### config.mk
export PLATFORM = asap7
export DESIGN_NAME = instruction_fetch_unit
export DESIGN_NICKNAME = d
export VERILOG_FILES = /design/src/rtl/instruction_fetch_unit.sv
export SDC_FILE = /design/constraint.sdc
export NUM_CORES = 1
export LEC_CHECK = 0
export BUFFER_PORTS_ARGS = -buffer_cell BUFx2_ASAP7_75t_R
export CAP_MARGIN = 20
export CORE_MARGIN = 1
export CORE_UTILIZATION = 46
export CORNER = BC
export CTS_CLUSTER_SIZE = 30
export DETAILED_ROUTE_END_ITERATION = 16
export HOLD_SLACK_MARGIN = 12.0
export PLACE_DENSITY = 0.78
export SLEW_MARGIN = 10
export SYNTH_ARGS = -nofsm -noshare
export SYNTH_HDL_FRONTEND = slang
export SYNTH_SLANG_ARGS = --single-unit
### constraint.sdc
# times in ps, capacitances in fF
create_clock -name clk -period 170 [get_ports clk]
set_clock_uncertainty 5 [all_clocks]
set_input_delay 8.5 -clock clk [delete_from_list [all_inputs] [get_ports clk]]
set_output_delay 8.5 -clock clk [all_outputs]
set_load 5 [all_outputs]
### src/rtl/instruction_fetch_unit.sv
// ----------------------------------------------------------------------------
// instruction_fetch_unit
//
// Fetch sequencer for the multi-cycle MIPS datapath. On a request from the
// main control FSM it reads one word from instruction memory over a
// req/ready handshake. On success it captures the word and pulses IRWrite.
// Misaligned PCs, bus errors and timeouts are reported as faults instead.
//
// Parameters
//   TIMEOUT_CYCLES    max WAIT cycles without mem_ready (legal 2..255)
//
// Ports
//   clk               system clock, rising edge
//   reset             asynchronous active-low reset
//   fetch_start       fetch request, sampled only in IDLE
//   pc[31:0]          fetch address, sampled with fetch_start
//   mem_req           read request to instruction memory
//   mem_addr[31:0]    latched fetch address
//   mem_ready         read data valid (only looked at in WAIT)
//   mem_rdata[31:0]   read data
//   mem_err           bus error (only looked at in WAIT, beats mem_ready)
//   IRWrite           one-cycle instruction register load strobe
//   instruction_next  captured instruction word (cleared to NOP on a fault)
//   fetch_done        one-cycle pulse, coincident with IRWrite
//   fetch_fault       one-cycle fault pulse
//   fault_cause[1:0]  01 misaligned, 10 bus error, 11 timeout; sticky
//   busy              high in every state except IDLE
// ----------------------------------------------------------------------------
module instruction_fetch_unit #(
    parameter int unsigned TIMEOUT_CYCLES = 16
) (
    input  logic        clk,
    input  logic        reset,
    input  logic        fetch_start,
    input  logic [31:0] pc,
    output logic        mem_req,
    output logic [31:0] mem_addr,
    input  logic        mem_ready,
    input  logic [31:0] mem_rdata,
    input  logic        mem_err,
    output logic        IRWrite,
    output logic [31:0] instruction_next,
    output logic        fetch_done,
    output logic        fetch_fault,
    output logic [1:0]  fault_cause,
    output logic        busy
);

    localparam int unsigned CntW = 8;
    // Counter value seen in the last permitted WAIT cycle.
    localparam logic [CntW-1:0] CntLast = CntW'(TIMEOUT_CYCLES - 1);

    localparam logic [1:0] CauseMisaligned = 2'b01;
    localparam logic [1:0] CauseBusErr     = 2'b10;
    localparam logic [1:0] CauseTimeout    = 2'b11;

    if (TIMEOUT_CYCLES < 2 || TIMEOUT_CYCLES > 255) begin : g_bad_timeout
        $error("TIMEOUT_CYCLES must be in 2..255");
    end

    typedef enum logic [1:0] {
        StIdle  = 2'b00,
        StWait  = 2'b01,
        StLoad  = 2'b10,
        StFault = 2'b11
    } state_e;

    state_e          state_q, state_d;
    logic [31:0]     mem_addr_q, mem_addr_d;
    logic [31:0]     instr_q, instr_d;
    logic [1:0]      cause_q, cause_d;
    logic [CntW-1:0] cnt_q, cnt_d;

    // ------------------------------------------------------------------
    // State and datapath registers
    // ------------------------------------------------------------------
    always_ff @(posedge clk or negedge reset) begin
        if (!reset) begin
            state_q    <= StIdle;
            mem_addr_q <= 32'h0;
            instr_q    <= 32'h0;
            cause_q    <= 2'b00;
            cnt_q      <= '0;
        end else begin
            state_q    <= state_d;
            mem_addr_q <= mem_addr_d;
            instr_q    <= instr_d;
            cause_q    <= cause_d;
            cnt_q      <= cnt_d;
        end
    end

    // ------------------------------------------------------------------
    // Next-state and datapath updates
    // ------------------------------------------------------------------
    always_comb begin
        state_d    = state_q;
        mem_addr_d = mem_addr_q;
        instr_d    = instr_q;
        cause_d    = cause_q;
        cnt_d      = cnt_q;

        unique case (state_q)
            StIdle: begin
                if (fetch_start) begin
                    if (pc[1:0] == 2'b00) begin
                        state_d    = StWait;
                        mem_addr_d = pc;
                        cnt_d      = '0;
                    end else begin
                        // No memory request for a misaligned address.
                        state_d = StFault;
                        cause_d = CauseMisaligned;
                        instr_d = 32'h0;
                    end
                end
            end

            StWait: begin
                cnt_d = cnt_q + 1'b1;
                if (mem_err) begin
                    state_d = StFault;
                    cause_d = CauseBusErr;
                    instr_d = 32'h0;
                end else if (mem_ready) begin
                    // A response in the final cycle still beats the timeout.
                    state_d = StLoad;
                    instr_d = mem_rdata;
                end else if (cnt_q == CntLast) begin
                    state_d = StFault;
                    cause_d = CauseTimeout;
                    instr_d = 32'h0;
                end
            end

            StLoad: begin
                state_d = StIdle;
            end

            StFault: begin
                state_d = StIdle;
            end

            default: begin
                state_d = StIdle;
            end
        endcase
    end

    // ------------------------------------------------------------------
    // Outputs: decoded from state registers only, no input-to-output path
    // ------------------------------------------------------------------
    always_comb begin
        mem_req     = 1'b0;
        IRWrite     = 1'b0;
        fetch_done  = 1'b0;
        fetch_fault = 1'b0;
        busy        = 1'b0;

        unique case (state_q)
            StIdle: begin
            end
            StWait: begin
                mem_req = 1'b1;
                busy    = 1'b1;
            end
            StLoad: begin
                IRWrite    = 1'b1;
                fetch_done = 1'b1;
                busy       = 1'b1;
            end
            StFault: begin
                fetch_fault = 1'b1;
                busy        = 1'b1;
            end
            default: begin
            end
        endcase
    end

    assign mem_addr         = mem_addr_q;
    assign instruction_next = instr_q;
    assign fault_cause      = cause_q;

endmodule

==> After elaboration in Yosys (flattened, before gate mapping) <==
Index checks and enable logic that the tools add are counted.
{ "word_totals": {"in_bits": 69, "reg_bits": 76, "output_inout_bits": 71, "wordCells": 50} }
{ "op_classes": {"n_reduce_logical": 10, "eq_ne": 10, "n_mux": 24, "add_sub_neg": 1} }
{ "ops": {"columns": ["operator", "n"], "rows": [
  ["32-bit 2-to-1 mux", 5],
  ["32-bit case mux with 2 select lines", 1],
  ["2-bit 2-to-1 mux", 9],
  ["8-bit 2-to-1 mux", 2],
  ["8-bit case mux with 2 select lines", 1],
  ["8-bit by 1-bit adder with 8-bit output (second input constant)", 1],
  ["8-bit by 4-bit == test with 1-bit output (second input constant)", 1],
  ["2-bit inequality test (second input constant)", 3],
  ["3-bit inequality test (second input constant)", 2],
  ["2-bit case mux with 3 select lines", 1],
  ["3-bit AND reduction", 2],
  ["5-bit AND reduction", 1],
  ["2-bit == test (second input constant)", 2],
  ["2-bit logical NOT", 2],
  ["1-bit 2-to-1 mux", 4],
  ["4-bit inequality test (second input constant)", 1],
  ["2-bit case mux with 2 select lines", 1],
  ["4-bit AND reduction", 1],
  ["3-bit OR reduction", 1],
  ["2-bit by 1-bit == test with 1-bit output (second input constant)", 1],
  ["2-bit AND reduction", 1],
  ["2-bit nonzero test", 1],
  ["2-bit OR reduction", 1]
]} }

==> Depth between registers and ports, before layout <==
Gate-level depths: netlist of the first run.
{ "depth": {"word_depth": 5, "depth_mapped": 6, "mapped_depth_nobuf": 5} }

==> Least setup slack after synthesis of the first run <==
Ideal clock, no wire load.
{ "synth_path": {"path_kind": "reg-to-reg", "start": "reg cnt_q[2]", "end": "reg instr_q[0] (netlist: instruction_next[0])", "arrival_time_ps": 177.1, "t_required_ps": 159.7, "setup_slack_ps": -17.4, "period_less_slack_ps": 187.4, "stages_incl_launch_ff": 6, "n_path_buf": 1, "path_cell_list": "DFFASRHQNx1 -> OR4x1 -> OR4x1 -> AO21x2 -> BUFx6f -> AO22x2"} }
{ "synth_via": {"elab_chain_cells": 3} }
{ "synth_lines": {"columns": ["element", "line_no", "text"], "rows": [
  ["from (decl)", "72", "logic [CntW-1:0] cnt_q, cnt_d;"],
  ["from (signal assigned)", "89", "cnt_q <= cnt_d;"],
  ["8-bit by 4-bit == test with 1-bit output", "129", "end else if (cnt_q == CntLast) begin"],
  ["4-bit inequality test (no line)", null, null],
  ["4-bit AND reduction (no line)", null, null],
  ["to (signal assigned)", "87", "instr_q <= instr_d;"],
  ["to (decl)", "70", "logic [31:0] instr_q, instr_d;"]
]} }
No other way between the ends.
A chain may end at the register's enable or synchronous reset.

==> Final worst setup path of the first run <==
{ "layout_path": {"start": "reg cnt_q[1]", "end": "reg cnt_q[6]"} }
{ "layout_via": {"elab_chain_cells": 2} }
{ "layout_lines": {"columns": ["element", "line_no", "text"], "rows": [
  ["8-bit by 1-bit adder with 8-bit output", "120", "cnt_d = cnt_q + 1'b1;"],
  ["8-bit case mux with 2 select lines", "103", "unique case (state_q)"]
]} }
No other way between the ends.

==> metrics, run 1 <==
Residual DRC=0; Routed Antenna Nets=0; required time worst endpoint=200 ps; per-cell routed wire length=1.982 um; CTS tree=done; most frequent cells in the layout=389 x BUFx2, 76 x DFFASRHQNx1, 76 x TIEHIx1; final worst path period need=195.6 ps; leading post-synthesis cells by cell area=DFFASRHQNx1 59%, AO22x2 8.6%, INVx1 6.7%; post-synthesis cell type count=27; Int Power=0.002059 W; grt ovf=0; CP top delay family=simple AND/OR/NAND/NOR gates; Worst path max stage delay=52 ps; critical path's slowest cell=DFFASRHQNx1; reg2reg start=cnt_q[1]; final cycle utilization of the critical path=115.0%; CTS root buffer=BUFx2; vias in the first global route=4722; H-Tree Depth=3; Hold Crit Class=input port to flop; clock sink count=76; VDD IR max=15.49 mV; WP buf/inv=1; Final Core Density=87.34%; Net Switching=0.001462 W; Worst Path Max Fanout=3; final setup margin=-25.58 ps; IO Port Bufs=139; failing checks=setup timing; Total Die Area=151.7 um2; global-route wire length before repair=2152 um; Switching Share=41.53%; Yosys warnings=1; Fin. Hold Viols=0; Setup crit start kind=flop; number of synthesized register bits=76; estimated wirelength of the detail-placed design=867.5 um; register area=28.81 um2; Initial DRC Count=86; Avg Vias per Cell=6.049; final hold slack=13.33 ps; Setup Viol. Count Final=73; Synth Area per Inst=0.1555 um2; Post-Route WL=1784 um; Final Power=0.003521 W; area leader, netlist=DFFASRHQNx1; worst min-delay path startpoint=pc[14]; worst skew pair latency=47 ps; relative slew slack=51.99%; Lkg Pwr=47.65 nW; Crit. Startpoint=cnt_q[1]; most common cell after layout, fill and taps aside=BUFx2; share of cells above drive strength 1=65.13%; Inserted Diodes=0; PwrDens=39340 nW/um2; First-pass DRT Iterations=3; max_cap viols=0; number of fill cells=366; largest buffer count on any clock path=2; synthesized cell area=48.97 um2; core outline area=102.5 um2; pin count of the biggest net entering global routing=44; Seq/Total Area, Yosys=58.83%; Die Y=12.32 um; Worst Setup End Kind=flop; Final Max Slew Viols=0; setup_tns=-1115 ps; crit path kind=flop to flop; clock power share=12.1%; combinational share of power=58.1%; RSZ-0062 raised after global routing=true; Rows=37; Max Clock Freq=5.113 GHz; Synth top area share=58.83%; Reg power frac=29.7%; CTS buffer count=9; Clock transition at path regs=29 ps; I/O pins=140; Critical Path AT=226 ps; CP Cell Sequence=BUFx3 > OR5x1 > OR4x1 > XOR2x2 > AND2x2; Global Route Usage Sum=11.06%; chip width=12.32 um; outcome=complete, but fails checks; Post-layout nets=890; Syn-to-layout area delta=82.79%; GPL Wtd Cong=0.5411; Initial Util=47.78%; Mapped Cells=315; DR vias=5444; slew at the pin with the worst max-slew slack=153.6 ps; Multi-input gate area=16.01 um2
through the flow:
step / instances / instance area, um2 / worst slack [ps]
2_1_floorplan: 390 / 52.34 / -15.73
3_3_place_gp: 616 / 65.99 / -10.30
3_5_place_dp: 616 / 65.99 / -12.54
4_1_cts: 772 / 78.76 / -16.84
5_1_grt: 900 / 89.52 / -24.49
6_report: 900 / 89.52 / -25.58
cell type report:
class,count,share of cell area (%)
clock buffers,13,1.515
clock inverters,3,0.2443
inverters,77,3.844
multi-input cells,145,17.88
flip-flops and latches,76,32.18
well taps,74,2.410
tie cells,76,3.713
repair buffers,436,38.21
cell families after synthesis:
| kind of cell | Yosys count | share of synthesized area, % |
|---|---|---|
| flops | 76 | 58.83 |
| xor+xnor | 1 | 0.3275 |
| other cells | 1 | 0.08931 |
| buf+inv | 93 | 9.914 |
| compound gates | 87 | 20.21 |
| simple gates | 57 | 10.63 |
worst reg2reg max path, stage delays in order (launching register included):
cell	delay, ps
DFFASRHQNx1	52
BUFx3	18
OR5x1	33
OR4x1	33
XOR2x2	27
AND2x2	15
worst paths after layout:
path	end	slack, ps	cells after the start
max	cnt_q[6]	-26	5
min	mem_addr[14]	13	6
max reg2reg	cnt_q[6]	-26	5
min reg2reg	instruction_next[21]	43	2
max in group asynchronous	mem_addr[6]	68	7
min in group asynchronous	instruction_next[25]	26	6
Yosys cell counts, drive strengths merged:
cell       instances
INV               77
DFFASRHQN         76
AO21              38
AND2              36
AO22              32
BUF               16
OAI21              6
OA21               5
AND4               4
NAND2              4
OR4                4
NOR2               3
OR3                3
AO32               2
OA211              2
AND3               1
AOI21              1
AOI22              1
OR2                1
OR5                1
TIEHI              1
XOR2               1
timing repair:
item                                    in CTS  in global routing
endpoints found under the hold margin      147                 70
pin swaps                                   18                  8
hold buffers                               129                117
endpoints found under the setup margin      69                 75
gates resized for setup                     33                 38
gates cloned                                 5                  4
setup buffers                                6                  7
routing by layer:
| metal | global-route usage, % | part of all wire [%] | routed length (um) |
|---|---|---|---|
| M6 | 0 | 0 | 0 |
| M2 | 21.96 | 27 | 479 |
| M3 | 24.71 | 54 | 964 |
| M4 | 2.539 | 12 | 216 |
| M5 | 4.702 | 7.0 | 124 |
| M7 | 0 | 0 | 0 |
registers in the layout (all words and copies together) (netlist names):
name	flops
mem_addr	32
fault_cause	2
instruction_next	32
cnt_q	8
state_q	2
power groups by stage:
stage,registers (W),clock network [W],logic [W]
global placement,0.00105,0,0.00162
detailed placement,0.00106,0,0.00163
global route,0.00106,0.000442,0.00211
floorplan,0.00105,0,0.00115
finish,0.00105,0.000427,0.00205
CTS,0.00104,0.000420,0.00185
No activity file was read; power rests on OpenSTA's default activity.
==> run 2: changes to the inputs <==
CORE_ASPECT_RATIO = 0.5   (was not set)
==> metrics, run 2 (synthesis gave the netlist of run 1 again) <==
Rows=26 (-30%); max_cap viols=0 (unchanged); pin count of the biggest net entering global routing=24 (-45%); final cycle utilization of the critical path=111.2% (-3.8 points); WP buf/inv=3 (+2); most common cell after layout, fill and taps aside=BUFx2; Lkg Pwr=47.02 nW (-1.3%); final worst path period need=189.1 ps (-6.498 ps); First-pass DRT Iterations=4 (+1); worst skew pair latency=48 ps (about the same); VDD IR max=13.14 mV (-15%); PwrDens=39370 nW/um2 (about the same); Critical Path AT=228 ps (+2 ps); vias in the first global route=4206 (-11%); global-route wire length before repair=1965 um (-8.7%); CTS root buffer=BUFx4; share of cells above drive strength 1=63.75% (-1.4 points); failing checks=setup timing; Post-layout nets=875 (-1.7%); Setup Viol. Count Final=72 (-1.4%); Setup crit start kind=flop; H-Tree Depth=3 (unchanged); largest buffer count on any clock path=2 (unchanged); Initial DRC Count=169 (+97%); Max Clock Freq=5.289 GHz (+3.4%); clock sink count=76 (unchanged); Fin. Hold Viols=0 (unchanged); Final Core Density=86.55% (-0.79 points); slew at the pin with the worst max-slew slack=82.29 ps (-71.33 ps); CTS tree=done; Total Die Area=154.2 um2 (+1.7%); CP most frequent cell=BUFx3; per-cell routed wire length=2.059 um (+3.9%); core outline area=102.0 um2 (-0.51%); CP top delay family=compound AO/OA/AOI/OAI gates; Routed Antenna Nets=0 (unchanged); Worst path max stage delay=51 ps (about the same); I/O pins=140 (unchanged); Worst Path Max Fanout=19 (+16); final setup margin=-19.09 ps (+6.498 ps); final hold slack=13.03 ps (-0.3000 ps); critical path's slowest cell=DFFASRHQNx1; Global Route Usage Sum=9.923% (-1.1 points); Syn-to-layout area delta=80.20%; Initial Util=48.03% (+0.25 points); crit path kind=flop to flop; grt ovf=0 (unchanged); Residual DRC=0 (unchanged); CP Cell Sequence=BUFx3 > BUFx3 > AO21x1 > AO21x2 > BUFx6f > AO22x2; number of fill cells=310 (-15%); RSZ-0062 raised after global routing=true; required time worst endpoint=209 ps (+9 ps); Inserted Diodes=0 (unchanged); Worst Setup End Kind=flop; final non-filler cell total=863 (-4.1%); Clock transition at path regs=18 ps (-11 ps); Hold Crit Class=input port to asynchronous set/reset pin; estimated wirelength of the detail-placed design=835.7 um (-3.7%); Inst Count DP=592 (-3.9%); relative slew slack=74.29% (+22 points); outcome=complete, but fails checks; CTS buffer count=9 (unchanged); Die Y=9.296 um (-25%); Avg Vias per Cell=6.356 (+5.1%); GPL Wtd Cong=0.5601 (+3.5%); chip width=16.59 um (+35%); Final Max Slew Viols=0 (unchanged); IO Port Bufs=139 (unchanged); most frequent cells in the layout=376 x BUFx2, 76 x INVx1, 76 x DFFASRHQNx1, 76 x TIEHIx1, 37 x AO21x1; setup slack at placement=-13.50 ps (-0.9541 ps); Post-Route WL=1777 um (-0.39%); DR vias=5485 (+0.75%)
[run 2: cell types whose count changed in the layout (fill, tap and decap cells not counted), sizes merged]
cell and delta:
BUF -16, INV +1
[run 2: routing by layer]
| layer | track usage (%) | up-vias | routed length, um |
|---|---|---|---|
| M7 | 0 | - | 0 |
| M6 | 0 | 0 | 2 |
| M5 | 5.399 | 4 | 144 |
| M4 | 3.123 | 159 | 220 |
| M3 | 20.99 | 583 | 906 |
| M2 | 19.10 | 2830 | 505 |
| M1 | - | 1909 | - |
[run 2: per-stage QoR]
step | setup TNS (ps) | total power (W) | instance area (um2)
after floorplan | -533.7 | 0.002205 | 52.34
after global placement | -101.7 | 0.002648 | 65.29
after detailed placement | -158.7 | 0.002662 | 65.29
after CTS | -292.9 | 0.003262 | 77.01
after global routing | -867.9 | 0.003538 | 88.25
final | -720.6 | 0.003474 | 88.25
[run 2: report_power, final]
part	internal, W	switching (W)
sequential	0.000942	0.000111
clock	0.000235	0.000241
combinational	0.000852	0.00109
total	0.00203	0.00145
[run 2: cell type report]
class | instances | area, um2 | area share [%]
repair buffers | 420 | 32.27 | 36.56
repair inverters | 1 | 0.04374 | 0.04956
clock buffers | 13 | 1.575 | 1.784
tie cells | 76 | 3.324 | 3.767
inverters | 77 | 3.412 | 3.866
flip-flops and latches | 76 | 28.81 | 32.65
clock inverters | 3 | 0.2187 | 0.2478
well taps | 52 | 1.516 | 1.718
multi-input cells | 145 | 17.09 | 19.36
[run 2: what timing repair did]
action	in CTS	in global routing
pin swaps	2	32
gates resized for setup	13	41
setup buffers	6	4
hold buffers	124	117
endpoints found under the setup margin	40	71
gates cloned	0	4
hold endpoints to repair	130	69
[run 2: final timing paths]
kind | cells after the start | end | slack [ps] | start
worst max-delay path | 6 | instruction_next[6] | -19 | state_q[0]
worst min-delay path | 5 | mem_addr[29] | 13 | reset
worst max register to register | 6 | instruction_next[6] | -19 | state_q[0]
worst min register to register | 1 | fault_cause[0] | 38 | fault_cause[0]
max in group asynchronous | 6 | instruction_next[13] | 120 | reset
min in group clk | 6 | fault_cause[0] | 13 | pc[1]
[run 2: worst min-delay path, cell delays in order]
cell and delay [ps]:
BUFx2 10, BUFx2 12, BUFx2 12, BUFx2 13, BUFx2 38
==> run 3: changes to the inputs <==
CORE_UTILIZATION = 45   (was 46)
PLACE_DENSITY = 0.77   (was 0.78)
==> metrics, run 3 (synthesis gave the netlist of run 1 again) <==
outcome=complete, but fails checks; failing checks=setup timing; Final Core Density=83.73% (-2.8 points); routed wl M3=965 um (+6.5%); Rows=27 (+3.8%); Post-layout nets=882 (+0.80%); Syn-to-layout area delta=83.06%; CTS root buffer=BUFx4; DR vias=5515 (+0.55%); estimated wirelength of the detail-placed design=838.8 um (+0.37%); Residual DRC=0 (unchanged); most common cell after layout, fill and taps aside=BUFx2; Hold Crit Class=input port to flop; PwrDens=40480 nW/um2 (+2.8%); Setup crit start kind=flop; CTS buffer count=9 (unchanged); Switching Share=41.09% (-0.51 points); Die Y=9.377 um (+0.87%); Post-Route WL=1861 um (+4.7%); DRT M2 WL=517 um (+2.4%); Reg power frac=28.8% (-1.5 points); reg2reg start=cnt_q[0]; max_cap viols=0 (unchanged); grt ovf=0 (unchanged); Int Power=0.002138 W (+5.4%); IO Port Bufs=139 (unchanged); worst r2r dst=cnt_q[6]; clock power share=13.9% (+0.2 points); setup_tns=-898.6 ps (-178.0 ps); largest buffer count on any clock path=2 (unchanged); Initial Util=45.74% (-2.3 points); H-Tree Depth=3 (unchanged); crit path kind=flop to flop; First-pass DRT Iterations=6 (+2); Hold Path Sink=mem_addr[3]; required time worst endpoint=199 ps (-10 ps); share of cells above drive strength 1=65.04% (+1.3 points); final cycle utilization of the critical path=112.1% (+0.91 points); Routed Antenna Nets=0 (unchanged); M4 wire length=246 um (+12%); Max Clock Freq=5.245 GHz (-0.82%); CTS tree=done; Initial DRC Count=105 (-38%); chip width=16.75 um (+0.97%); final worst path period need=190.6 ps (+1.554 ps); Inserted Diodes=0 (unchanged); Fin. Hold Viols=0 (unchanged); reg-to-reg setup timing slack=-21 ps (-2 ps); vias in the first global route=4673 (+11%); final setup margin=-20.64 ps (-1.554 ps); per-cell routed wire length=2.134 um (+3.6%); slew at the pin with the worst max-slew slack=81.63 ps (-0.6602 ps); worst reg-to-reg path cell count=5 (-1); pin count of the biggest net entering global routing=31 (+29%); Lkg Pwr=49.07 nW (+4.4%); clock sink count=76 (unchanged); Worst Path Max Fanout=3 (-16); global-route wire length before repair=2156 um (+9.7%); Setup Viol. Count Final=72 (unchanged); worst min-delay path startpoint=pc[3]; VDD IR max=12.32 mV (-6.2%); Worst Setup End Kind=flop; combinational share of power=57.3% (+1.3 points); Clock transition at path regs=20 ps (+2 ps); core outline area=107.1 um2 (+5.0%); Global Route Usage Sum=10.80% (+0.88 points); Total Die Area=157.1 um2 (+1.9%); RSZ-0062 raised after global routing=true; most frequent cells in the layout=372 x BUFx2, 76 x DFFASRHQNx1, 76 x TIEHIx1; worst skew pair latency=48 ps (about the same); Avg Vias per Cell=6.325 (-0.49%); Final Max Slew Viols=0 (unchanged); Net Switching=0.001491 W (+3.2%); relative slew slack=74.49% (+0.21 points); Critical Path AT=220 ps (-8 ps); I/O pins=140 (unchanged); WHS Path Cells=6; GPL Wtd Cong=0.5530 (-1.3%)
==> run 3: changes by cell type in the layout (fill, tap and decap cells not counted), moves of 3 or more <==
cell,previous run,this run
BUFx2,376,372
BUFx6f,14,28
AO22x2,29,32
INVx1,76,73
AND2x4,28,22
AO22x1,3,0
INVx3,4,0
INVx4,0,3
AND2x2,8,14
==> run 3: through the flow <==
stage,total power [W],hold slack (ps),cell area (um2),cells,worst slack [ps]
floorplan,0.002205,-13.40,52.34,390,-15.73
global placement,0.002705,18.75,65.96,599,-11.20
detailed placement,0.002721,18.79,65.96,599,-13.14
CTS,0.003432,-20.03,80.06,759,-15.81
global route,0.003701,12.84,89.65,872,-21.36
finish,0.003629,13.47,89.65,872,-20.64
==> run 3: area by class of cell <==
| type | count | area (um2) |
|---|---|---|
| Timing Repair Buffer | 428 | 33.67 |
| Clock inverter | 2 | 0.1750 |
| Sequential cell | 76 | 28.81 |
| Tie cell | 76 | 3.324 |
| Tap cell | 54 | 1.575 |
| Fill cell | 355 | 17.42 |
| Inverter | 77 | 3.455 |
| Multi-Input combinational cell | 145 | 16.90 |
| Clock buffer | 14 | 1.750 |
==> run 3: power groups by stage <==
stage | Sequential (W) | Clock [W] | Combinational [W]
2_1_floorplan | 0.00105 | 0 | 0.00115
3_3_place_gp | 0.00105 | 0 | 0.00166
3_5_place_dp | 0.00105 | 0 | 0.00167
4_1_cts | 0.00103 | 0.000497 | 0.00190
5_1_grt | 0.00105 | 0.000521 | 0.00213
6_report | 0.00105 | 0.000505 | 0.00208
==> run 3: how the worst max path moves through the flow <==
stage / cells after the start / startpoint / slack (ps) / endpoint
6_report: 5 / cnt_q[0] / -21 / cnt_q[6]
5_1_grt: 5 / cnt_q[3] / -21 / cnt_q[6]
2_1_floorplan: 6 / cnt_q[0] / -16 / instruction_next[0]
3_3_place_gp: 5 / cnt_q[0] / -11 / cnt_q[6]
3_5_place_dp: 5 / cnt_q[3] / -13 / cnt_q[6]
4_1_cts: 5 / cnt_q[0] / -16 / cnt_q[6]
==> run 3: worst max-delay path, stage by stage (launching register included) <==
cell         delay [ps]
DFFASRHQNx1          46
BUFx3                17
OR5x1                35
OR4x1                32
XOR2x2               26
AND2x2               15
==> run 3: timing repair <==
action | CTS | global route
setup buffers | 9 | 4
pin swaps | 30 | 22
gates resized for setup | 51 | 30
endpoints found under the setup margin | 62 | 73
cloned | 8 | 0
hold endpoints to repair | 143 | 66
hold buffers | 127 | 110
==> run 3: routing by layer <==
layer  share of wire [%]  track usage, %  up-vias
M7                     0               0        -
M6                     0               0        0
M5                   7.1           5.638        0
M4                    13           2.699      154
M3                    52           23.67      616
M2                    28           20.73     2822
M1                     -               -     1923
